File: src/rtl/placement_check_if.sv
// Start/done handshake, edge/pos/grid read ports and result bus of placement_check.
interface placement_check_if #(parameter int W = 32);
  logic                start, busy, done;
  logic                reE, reP, reG;
  logic [W-1:0]        addrE, addrP, addrG;
  logic signed [W-1:0] dinA, dinB, dinPX, dinPY, dinG;
  logic                legal;
  logic [1:0]          err_code;
  logic [W-1:0]        err_node, total, total_1hop, max_dist, h1, h2, hlong;

  modport master (
    input  start, dinA, dinB, dinPX, dinPY, dinG,
    output busy, done, reE, addrE, reP, addrP, reG, addrG,
           legal, err_code, err_node, total, total_1hop, max_dist, h1, h2, hlong
  );
  modport slave (
    output start, dinA, dinB, dinPX, dinPY, dinG,
    input  busy, done, reE, addrE, reP, addrP, reG, addrG,
           legal, err_code, err_node, total, total_1hop, max_dist, h1, h2, hlong
  );
endinterface

File: src/rtl/placement_check.sv
// Post-placement legality checker and edge wirelength reporter.
// Reads: enable registered in the issue state, high in the next, data valid one cycle later.
module placement_check #(
  parameter int N       = 9,
  parameter int N_NODES = 11,
  parameter int N_EDGE  = 76,
  parameter int W       = 32
) (
  input  logic           clk,
  input  logic           reset,
  placement_check_if.master bus
);
  typedef enum logic [4:0] {
    S_IDLE, S_NODE_RD, S_NODE_WAIT, S_NODE_CK, S_GRID_WAIT, S_GRID_CK,
    S_EDGE_RD, S_EDGE_WAIT, S_EDGE_CK, S_PA_RD, S_PA_WAIT, S_PB_RD,
    S_PB_WAIT, S_PB_CK, S_DIFF, S_ACC, S_DONE
  } state_t;

  localparam logic signed [W-1:0] LIM       = W'(N - 1);
  localparam logic [W-1:0]        NW        = W'(N);
  localparam logic [W-1:0]        LAST_NODE = W'(N_NODES - 1);
  localparam logic [W-1:0]        LAST_EDGE = W'(N_EDGE - 1);
  localparam logic [W-1:0]        ONE       = W'(1);
  localparam logic signed [W-1:0] TWO       = W'(2);

  state_t state, nxt;
  logic busy, done;

  logic                re_e, re_p, re_g;
  logic [W-1:0]        addr_e, addr_p, addr_g;
  logic [W-1:0]        k, i, a, b;
  logic signed [W-1:0] xa, ya, xb, yb, dx, dy;
  logic                legal;
  logic [1:0]          code;
  logic [W-1:0]        enode, tot, tot1, c1, c2, cl;
  logic signed [W-1:0] mx;

  logic signed [W-1:0] px, py, diff_x, diff_y, d;
  logic [W-1:0]        hop;
  logic                unplaced, offgrid, grid_bad;

  assign px       = bus.dinPX;
  assign py       = bus.dinPY;
  assign unplaced = (px == '1) || (py == '1);
  assign offgrid  = px[W-1] || py[W-1] || (px > LIM) || (py > LIM);
  assign grid_bad = (bus.dinG != k);
  assign diff_x   = xa - xb;
  assign diff_y   = ya - yb;
  assign d        = dx + dy;
  // ceil(|dx|/2)+ceil(|dy|/2)-1: hops needed when each move may cover two cells
  assign hop      = (dx >> 1) + W'(dx[0]) + (dy >> 1) + W'(dy[0]) - ONE;

  always_ff @(posedge clk or posedge reset) begin
    if (reset) state <= S_IDLE;
    else       state <= nxt;
  end

  always_comb begin
    nxt = state;
    case (state)
      S_IDLE:      if (bus.start) nxt = S_NODE_RD;
      S_NODE_RD:   nxt = S_NODE_WAIT;
      S_NODE_WAIT: nxt = S_NODE_CK;
      S_NODE_CK:   nxt = (unplaced || offgrid) ? S_DONE : S_GRID_WAIT;
      S_GRID_WAIT: nxt = S_GRID_CK;
      S_GRID_CK:   nxt = grid_bad ? S_DONE : (k == LAST_NODE) ? S_EDGE_RD : S_NODE_RD;
      S_EDGE_RD:   nxt = S_EDGE_WAIT;
      S_EDGE_WAIT: nxt = S_EDGE_CK;
      S_EDGE_CK:   nxt = S_PA_RD;
      S_PA_RD:     nxt = S_PA_WAIT;
      S_PA_WAIT:   nxt = S_PB_RD;
      S_PB_RD:     nxt = S_PB_WAIT;
      S_PB_WAIT:   nxt = S_PB_CK;
      S_PB_CK:     nxt = S_DIFF;
      S_DIFF:      nxt = S_ACC;
      S_ACC:       nxt = (i == LAST_EDGE) ? S_DONE : S_EDGE_RD;
      S_DONE:      nxt = S_IDLE;
      default:     nxt = S_IDLE;
    endcase
  end

  always_comb begin
    busy = 1'b0;
    done = 1'b0;
    case (state)
      S_IDLE:  ;
      S_DONE:  done = 1'b1;
      default: busy = 1'b1;
    endcase
  end

  always_ff @(posedge clk or posedge reset) begin
    if (reset) begin
      re_e <= 1'b0; re_p <= 1'b0; re_g <= 1'b0;
      addr_e <= '0; addr_p <= '0; addr_g <= '0;
      k <= '0; i <= '0; a <= '0; b <= '0;
      xa <= '0; ya <= '0; xb <= '0; yb <= '0; dx <= '0; dy <= '0;
      legal <= 1'b0; code <= 2'd0; enode <= '0;
      tot <= '0; tot1 <= '0; mx <= '0; c1 <= '0; c2 <= '0; cl <= '0;
    end else begin
      re_e <= 1'b0;
      re_p <= 1'b0;
      re_g <= 1'b0;
      case (state)
        S_IDLE: if (bus.start) begin
          legal <= 1'b0; code <= 2'd0; enode <= '0;
          tot <= '0; tot1 <= '0; mx <= '0; c1 <= '0; c2 <= '0; cl <= '0;
          k <= '0;
        end
        S_NODE_RD: begin re_p <= 1'b1; addr_p <= k; end
        S_NODE_CK: begin
          if (unplaced)     begin code <= 2'd1; enode <= k; end
          else if (offgrid) begin code <= 2'd2; enode <= k; end
          else begin re_g <= 1'b1; addr_g <= px * NW + py; end
        end
        S_GRID_CK: begin
          if (grid_bad) begin code <= 2'd3; enode <= k; end
          else begin k <= k + ONE; i <= '0; end
        end
        S_EDGE_RD: begin re_e <= 1'b1; addr_e <= i; end
        S_EDGE_CK: begin a <= bus.dinA; b <= bus.dinB; end
        S_PA_RD:   begin re_p <= 1'b1; addr_p <= a; end
        S_PB_RD:   begin xa <= px; ya <= py; re_p <= 1'b1; addr_p <= b; end
        S_PB_CK:   begin xb <= px; yb <= py; end
        S_DIFF: begin
          dx <= diff_x[W-1] ? -diff_x : diff_x;
          dy <= diff_y[W-1] ? -diff_y : diff_y;
        end
        S_ACC: begin
          tot  <= tot + d - ONE;
          tot1 <= tot1 + hop;
          if (d > mx) mx <= d;
          // d==0 is unreachable after a legal node phase and lands in no bin
          if (d == ONE)      c1 <= c1 + ONE;
          else if (d == TWO) c2 <= c2 + ONE;
          else if (d > TWO)  cl <= cl + ONE;
          i <= i + ONE;
          if (i == LAST_EDGE) legal <= 1'b1;
        end
        default: ;
      endcase
    end
  end

  assign bus.busy       = busy;
  assign bus.done       = done;
  assign bus.reE        = re_e;
  assign bus.addrE      = addr_e;
  assign bus.reP        = re_p;
  assign bus.addrP      = addr_p;
  assign bus.reG        = re_g;
  assign bus.addrG      = addr_g;
  assign bus.legal      = legal;
  assign bus.err_code   = code;
  assign bus.err_node   = enode;
  assign bus.total      = tot;
  assign bus.total_1hop = tot1;
  assign bus.max_dist   = mx;
  assign bus.h1         = c1;
  assign bus.h2         = c2;
  assign bus.hlong      = cl;
endmodule

File: src/flat_wrapper.sv
// flat-port wrapper written by rule: the top's interface ports become plain ports
module placement_check_flat 
#(
  parameter int N       = 9,
  parameter int N_NODES = 11,
  parameter int N_EDGE  = 76,
  parameter int W       = 32
)
  (clk, reset, bus_start, bus_dinA, bus_dinB, bus_dinPX, bus_dinPY, bus_dinG, bus_busy, bus_done, bus_reE, bus_addrE, bus_reP, bus_addrP, bus_reG, bus_addrG, bus_legal, bus_err_code, bus_err_node, bus_total, bus_total_1hop, bus_max_dist, bus_h1, bus_h2, bus_hlong);
  placement_check_if #(.W(W)) bus_i ();
  input  logic clk;
  input  logic reset;
  input wire logic [$bits(bus_i.start)-1:0] bus_start;
  input wire logic [$bits(bus_i.dinA)-1:0] bus_dinA;
  input wire logic [$bits(bus_i.dinB)-1:0] bus_dinB;
  input wire logic [$bits(bus_i.dinPX)-1:0] bus_dinPX;
  input wire logic [$bits(bus_i.dinPY)-1:0] bus_dinPY;
  input wire logic [$bits(bus_i.dinG)-1:0] bus_dinG;
  output wire logic [$bits(bus_i.busy)-1:0] bus_busy;
  output wire logic [$bits(bus_i.done)-1:0] bus_done;
  output wire logic [$bits(bus_i.reE)-1:0] bus_reE;
  output wire logic [$bits(bus_i.addrE)-1:0] bus_addrE;
  output wire logic [$bits(bus_i.reP)-1:0] bus_reP;
  output wire logic [$bits(bus_i.addrP)-1:0] bus_addrP;
  output wire logic [$bits(bus_i.reG)-1:0] bus_reG;
  output wire logic [$bits(bus_i.addrG)-1:0] bus_addrG;
  output wire logic [$bits(bus_i.legal)-1:0] bus_legal;
  output wire logic [$bits(bus_i.err_code)-1:0] bus_err_code;
  output wire logic [$bits(bus_i.err_node)-1:0] bus_err_node;
  output wire logic [$bits(bus_i.total)-1:0] bus_total;
  output wire logic [$bits(bus_i.total_1hop)-1:0] bus_total_1hop;
  output wire logic [$bits(bus_i.max_dist)-1:0] bus_max_dist;
  output wire logic [$bits(bus_i.h1)-1:0] bus_h1;
  output wire logic [$bits(bus_i.h2)-1:0] bus_h2;
  output wire logic [$bits(bus_i.hlong)-1:0] bus_hlong;
  assign bus_i.start = bus_start;
  assign bus_i.dinA = bus_dinA;
  assign bus_i.dinB = bus_dinB;
  assign bus_i.dinPX = bus_dinPX;
  assign bus_i.dinPY = bus_dinPY;
  assign bus_i.dinG = bus_dinG;
  assign bus_busy = bus_i.busy;
  assign bus_done = bus_i.done;
  assign bus_reE = bus_i.reE;
  assign bus_addrE = bus_i.addrE;
  assign bus_reP = bus_i.reP;
  assign bus_addrP = bus_i.addrP;
  assign bus_reG = bus_i.reG;
  assign bus_addrG = bus_i.addrG;
  assign bus_legal = bus_i.legal;
  assign bus_err_code = bus_i.err_code;
  assign bus_err_node = bus_i.err_node;
  assign bus_total = bus_i.total;
  assign bus_total_1hop = bus_i.total_1hop;
  assign bus_max_dist = bus_i.max_dist;
  assign bus_h1 = bus_i.h1;
  assign bus_h2 = bus_i.h2;
  assign bus_hlong = bus_i.hlong;
  placement_check #(.N(N), .N_NODES(N_NODES), .N_EDGE(N_EDGE), .W(W)) u_core (.clk(clk), .reset(reset), .bus(bus_i));
endmodule
File: config.mk
export PLATFORM = asap7
export DESIGN_NAME = placement_check_flat
export DESIGN_NICKNAME = d
export VERILOG_FILES = /design/src/rtl/placement_check_if.sv /design/src/rtl/placement_check.sv /design/src/flat_wrapper.sv
export SDC_FILE = /design/constraint.sdc
export NUM_CORES = 2
export LEC_CHECK = 0
export ABC_AREA = 1
export BUFFER_PORTS_ARGS = -buffer_cell BUFx2_ASAP7_75t_R
export CELL_PAD_IN_SITES_DETAIL_PLACEMENT = 0
export CELL_PAD_IN_SITES_GLOBAL_PLACEMENT = 1
export CORE_MARGIN = 1.5
export CORE_UTILIZATION = 49
export CORNER = WC
export DETAILED_ROUTE_END_ITERATION = 12
export GPL_TIMING_DRIVEN = 0
export PLACE_DENSITY_LB_ADDON = 0.1
export SLEW_MARGIN = 20
export SYNTH_ARGS = -nofsm -noshare
export SYNTH_HDL_FRONTEND = slang
export SYNTH_SLANG_ARGS = --single-unit
File: constraint.sdc
# times in ps, capacitances in fF
create_clock -name clk -period 4280 [get_ports clk]
set_input_delay 856 -clock clk [delete_from_list [all_inputs] [get_ports clk]]
set_output_delay 856 -clock clk [all_outputs]
set_load 1 [all_outputs]
# Word-level counts from Yosys, hierarchy flattened
# Cells that the tools add are included.
word_totals:
  input_bits: 163
  mem_count: 0
  ram_bits: 0
  romBits: 0
  latch_bits: 0
  ff_bits: 651
op_classes:
  mul: 1
  n_bitwise: 2
  magnitude_cmp: 4
  eq_ne: 34
  div: 0
  n_shift: 0
  add_sub_neg: 18
  mux: 46
  reduce_logical: 23
op_table:
  columns: ["op", "count"]
  rows:
  - ["32-bit case mux with 2 select lines", 8]
  - ["32-bit two-way mux", 15]
  - ["32-bit case mux with 3 select lines", 2]
  - ["32-bit by 1-bit adder with 32-bit output, second input constant", 5]
  - ["32-bit adder", 4]
  - ["5-bit case mux with 16 select lines", 1]
  - ["32-bit == test, second input constant", 2]
  - ["32-bit by 5-bit greater-than comparator with 1-bit output, second input constant", 2]
  - ["32-bit negation", 2]
  - ["32-bit by 1-bit subtractor with 32-bit output, second input constant", 2]
  - ["32-bit subtractor", 2]
  - ["5-bit by 4-bit == test with 1-bit output, second input constant", 8]
  - ["31-bit by 1-bit adder with 32-bit output", 1]
  - ["32-bit by 1-bit adder with 32-bit output", 1]
  - ["32-bit by 31-bit adder with 32-bit output", 1]
  - ["32-bit by 1-bit == test with 1-bit output, second input constant", 1]
  - ["32-bit by 3-bit == test with 1-bit output, second input constant", 1]
  - ["32-bit by 4-bit == test with 1-bit output, second input constant", 1]
  - ["32-bit by 7-bit == test with 1-bit output, second input constant", 1]
  - ["32-bit by 3-bit greater-than comparator with 1-bit output, second input constant", 1]
  - ["32-bit greater-than comparator", 1]
  - ["32-bit by 4-bit multiplier with 32-bit output, second input constant", 1]
  - ["32-bit inequality test", 1]
  - ["5-bit by 3-bit == test with 1-bit output, second input constant", 4]
  - ["other kinds (23)", 60]

# Depth between registers and ports, before layout
logic_depth:
  depth_word: 6
  mapped_depth: 26
  depth_no_buf: 26

# Worst setup path before layout
# No wires, ideal clock.
synth_path:
  path_kind: "input-to-reg"
  from: "input bus_dinPX[5]"
  to: "register u_core.addr_g[29] (netlist: u_core.bus.addrG[29])"
  stages: 20
  setup_time_ps: 38.4
  arrival_time_ps: 1564.0
  path_slack_ps: 2677.6
  path_buffers: 1
  path_cell_list: "BUFx2 XOR2x2 FAx1 NOR2x1 INVx1 NAND2x1 OAI21x1 AO21x1 AND2x2 OA22x2 AND2x2 OR3x1 NAND3x1 NAND2x1 AND2x2 AOI21x1 OAI21x1 AOI21x1 XOR2x2 OAI21x1"
synth_between:
  elab_chain_cells: 5
synth_lines:
  columns: ["element", "line", "source"]
  rows:
  - ["start, declared", "flat_wrapper.sv:16", "input wire logic [$bits(bus_i.dinPX)-1:0] bus_dinPX;"]
  - ["parallel branches: the longest is 5 deep, another holds 32-bit by 4-bit multiplier with 32-bit output", null, null]
  - ["end signal, assigned", "placement_check.sv:95", "addr_e <= '0; addr_p <= '0; addr_g <= '0;"]
  - ["end signal, assigned", "placement_check.sv:114", "else begin re_g <= 1'b1; addr_g <= px * NW + py; end"]
  - ["end, declared", "placement_check.sv:30", "logic [W-1:0] addr_e, addr_p, addr_g;"]
# Several ways; the timed one is not identified.
# A chain may end at the register's enable or synchronous reset.

# Worst setup path after layout
# Ends and elaborated chain as after synthesis.

==> impl_metrics.json <==
{
  "start_util_pct": 49.3,
  "wl_mm": 19.0,
  "clk_pin_slew_ps": 24,
  "grt_pass1_wl_mm": 28.2,
  "cts_buffers": 43,
  "reg2reg_slack_ps": 3184,
  "cts_buffer_depth": 3,
  "setup_viol": 0,
  "status": "finished, final reports clean",
  "synth_area_um2": 749,
  "io_buffer_count": 478,
  "start_kind": "input port",
  "ant_nets": 0,
  "ys_types": 47,
  "p_sw_share_pct": 47.4,
  "h-tree-depth": 2,
  "crit_required_ps": 4386,
  "clkPwrFrac_pct": 10.1,
  "die_w_um": 42.1,
  "fin_crit_sh_pct": 35.7,
  "switchingPower_mw": 0.554,
  "leakagePower_nw": 9610,
  "gr-usage-all-layers_pct": 12.6,
  "area_growth_pct": 13.4,
  "antenna_cells": 0,
  "synth_area_leader_cell": "DFFASRHQNx1",
  "synthArstFlopShare_pct": 100,
  "core_area_um2": 1520,
  "slew_violations": 0,
  "ys_seq_area_share_pct": 33.0,
  "cts.sinks": 651,
  "post-cts-setup-buffers": 0,
  "io_pins": 491,
  "hold_viol_final": 0,
  "peakVddDrop_v": 0.000673,
  "setup_slack_ps": 2753,
  "final_cell_mix": "INVx1 (892), NOR2x1 (764), BUFx2 (710), DFFASRHQNx1 (651), TIEHIx1 (651)",
  "final_core_util_pct": 55.9,
  "final_common_cell": "INVx1",
  "cts-root-buf": "BUFx8",
  "place_area_um2": 830,
  "die-height_um": 42.1,
  "avgSynthCellArea_um2": 0.127,
  "synth_warnings": 1,
  "p_per_area_nw_per_um2": 1380,
  "ctsHoldBuffers": 0,
  "hold_ws_ps": 82.4,
  "synth_top_area_share_pct": 33.0,
  "viasPerCell": 7.26,
  "post-route-min-period_ps": 1527,
  "worstSetupPathType": "in2reg",
  "rr_worst_depth": 23,
  "min_to": "u_core.bus.total_1hop[28]",
  "hp-class": "reg2reg",
  "grt_max_degree": 34,
  "dieArea_um2": 1770,
  "worstPathArrival_ps": 1634,
  "cap_violations": 0,
  "drt-initial-drc-count": 1058,
  "path_max_fanout": 7,
  "layout.nets": 7326,
  "end_kind": "register",
  "drt_first_pass_iters": 4,
  "rsz0062_at_grt": "false",
  "min_from": "u_core.bus.total_1hop[28]",
  "synthCells": 5899,
  "grt.overflow.total": 0,
  "layout-drive-gt1-share_pct": 27.4,
  "drc": 0,
  "fmax_mhz": 655,
  "layout.cells.non_filler": 7491,
  "fin_area_um2": 849,
  "p_total_mw": 1.17,
  "fillers": 8830,
  "dpl.hpwl_mm": 15.8,
  "final.setup.tns_ps": 0,
  "ys_dominant_reg_cell": "DFFASRHQNx1",
  "fin_skew_ps": 18.5,
  "grt_pass1_vias": 48538,
  "cts_tree": "done",
  "tightest_slew_ps": 229,
  "clock_latency_ps": 153,
  "slew_headroom_pct": 28.5,
  "reg2reg_from": "u_core.dx[0]",
  "min_delay_path_depth": 1,
  "placed_cells": 7412,
  "cts_resized": 0,
  "ys_top_cells_by_area": "DFFASRHQNx1 (33%), NOR2x1 (8.9%), AO21x1 (7.5%)",
  "routedWlPerCell_um": 2.53,
  "p_int_mw": 0.605,
  "combPwrFrac_pct": 75.8,
  "share_seq_of_total_power_pct": 14.0,
  "gp_congestion": 0.593,
  "preCtsSetupSlack_ps": 2606,
  "rows": 144,
  "worstReg2RegEnd": "u_core.bus.total_1hop[30]",
  "ys_seq_elements": 651,
  "via_count": 54422
}
==> power groups by stage <==
stage	combinational, mW	sequential [mW]	clock (mW)
finish	0.886	0.164	0.119
floorplan	0.782	0.164	0
global route	0.930	0.166	0.125
detailed placement	0.886	0.166	0
global placement	0.879	0.169	0
CTS	0.888	0.164	0.120
==> cell usage after synthesis (35+ instances only) <==
master       count
XOR2x2         289
NAND3x1         55
XNOR2x2        141
AND2x2         301
OAI21x1        333
OR2x2           51
NAND2x1        435
OA21x2         105
AND4x1          38
NOR2x1         764
BUFx2          227
AOI21x1        176
DFFASRHQNx1    651
AND3x1         195
AO32x1          63
MAJx2           35
OR3x1           68
FAx1            67
NAND2x2         88
INVx1          893
AO21x1         642
==> layout make-up <==
cell class / instances / area [um2] / share of cell area, %
inverters: 920 / 40.8 / 4.80
plain buffers: 253 / 19.8 / 2.34
clock inverters: 19 / 2.74 / 0.323
clock buffers: 60 / 15.8 / 1.86
repair buffers: 502 / 42.4 / 5.00
well taps: 361 / 10.5 / 1.24
tie cells: 651 / 28.5 / 3.36
flip-flops and latches: 651 / 247 / 29.1
multi-input cells: 4074 / 441 / 52.0
==> cell families after synthesis <==
| group | share of synthesized area [%] |
|---|---|
| AOI/OAI and AO/OA | 19.9 |
| xor gates and xnor gates | 9.26 |
| adders and majority gates | 2.44 |
| buffers and inverters | 8.09 |
| DFF | 33.0 |
| other | 0.00584 |
| and+or+nand+nor | 27.3 |
==> critical path: stages <==
cell     delay, ps
BUFx2           43
XOR2x2          64
FAx1           102
NOR2x1          34
INVx1           30
NAND2x1         29
OAI21x1         19
AO21x1          40
AND2x2          32
OA22x2          44
AND2x2          33
OR3x1           54
NAND3x1         29
NAND2x1         31
AND2x2          40
AOI21x1         26
OAI21x1         31
AOI21x1         24
XOR2x2          46
OAI21x1         18
==> state kept, by name, indices dropped and copies added, names as in the netlist, 5 cells and up <==
name,flops
u_core.bus.addrP,32
u_core.ya,32
u_core.yb,32
u_core.state,5
u_core.k,32
u_core.a,32
u_core.i,32
u_core.bus.total_1hop,32
u_core.xa,32
u_core.dy,32
u_core.bus.h1,32
u_core.bus.addrE,32
u_core.bus.h2,32
u_core.b,32
u_core.bus.hlong,32
u_core.dx,32
u_core.bus.addrG,32
u_core.bus.total,32
u_core.xb,32
u_core.bus.max_dist,32
u_core.bus.err_node,32
==> worst max path at each step <==
stage,startpoint,to,slack (ps)
floorplan,reset,u_core.a[0],217
global placement,reset,u_core.bus.h2[25],-907
detailed placement,bus_dinPX[5],u_core.bus.addrG[29],2606
CTS,bus_dinPX[5],u_core.bus.addrG[29],2767
global route,bus_dinPX[5],u_core.bus.addrG[29],2742
finish,bus_dinPX[5],u_core.bus.addrG[29],2753
==> metal layers <==
layer	wire length (um)	up-vias	part of all wire (%)	GRT usage [%]
M6	0	0	0	0
M4	1770	420	9.4	2.77
M5	579	0	3.1	2.28
M2	7330	30649	39	30.6
M7	0	-	0	0
M1	-	20419	-	-
M3	9280	2934	49	25.9
No activity file was read; power rests on OpenSTA's default activity.
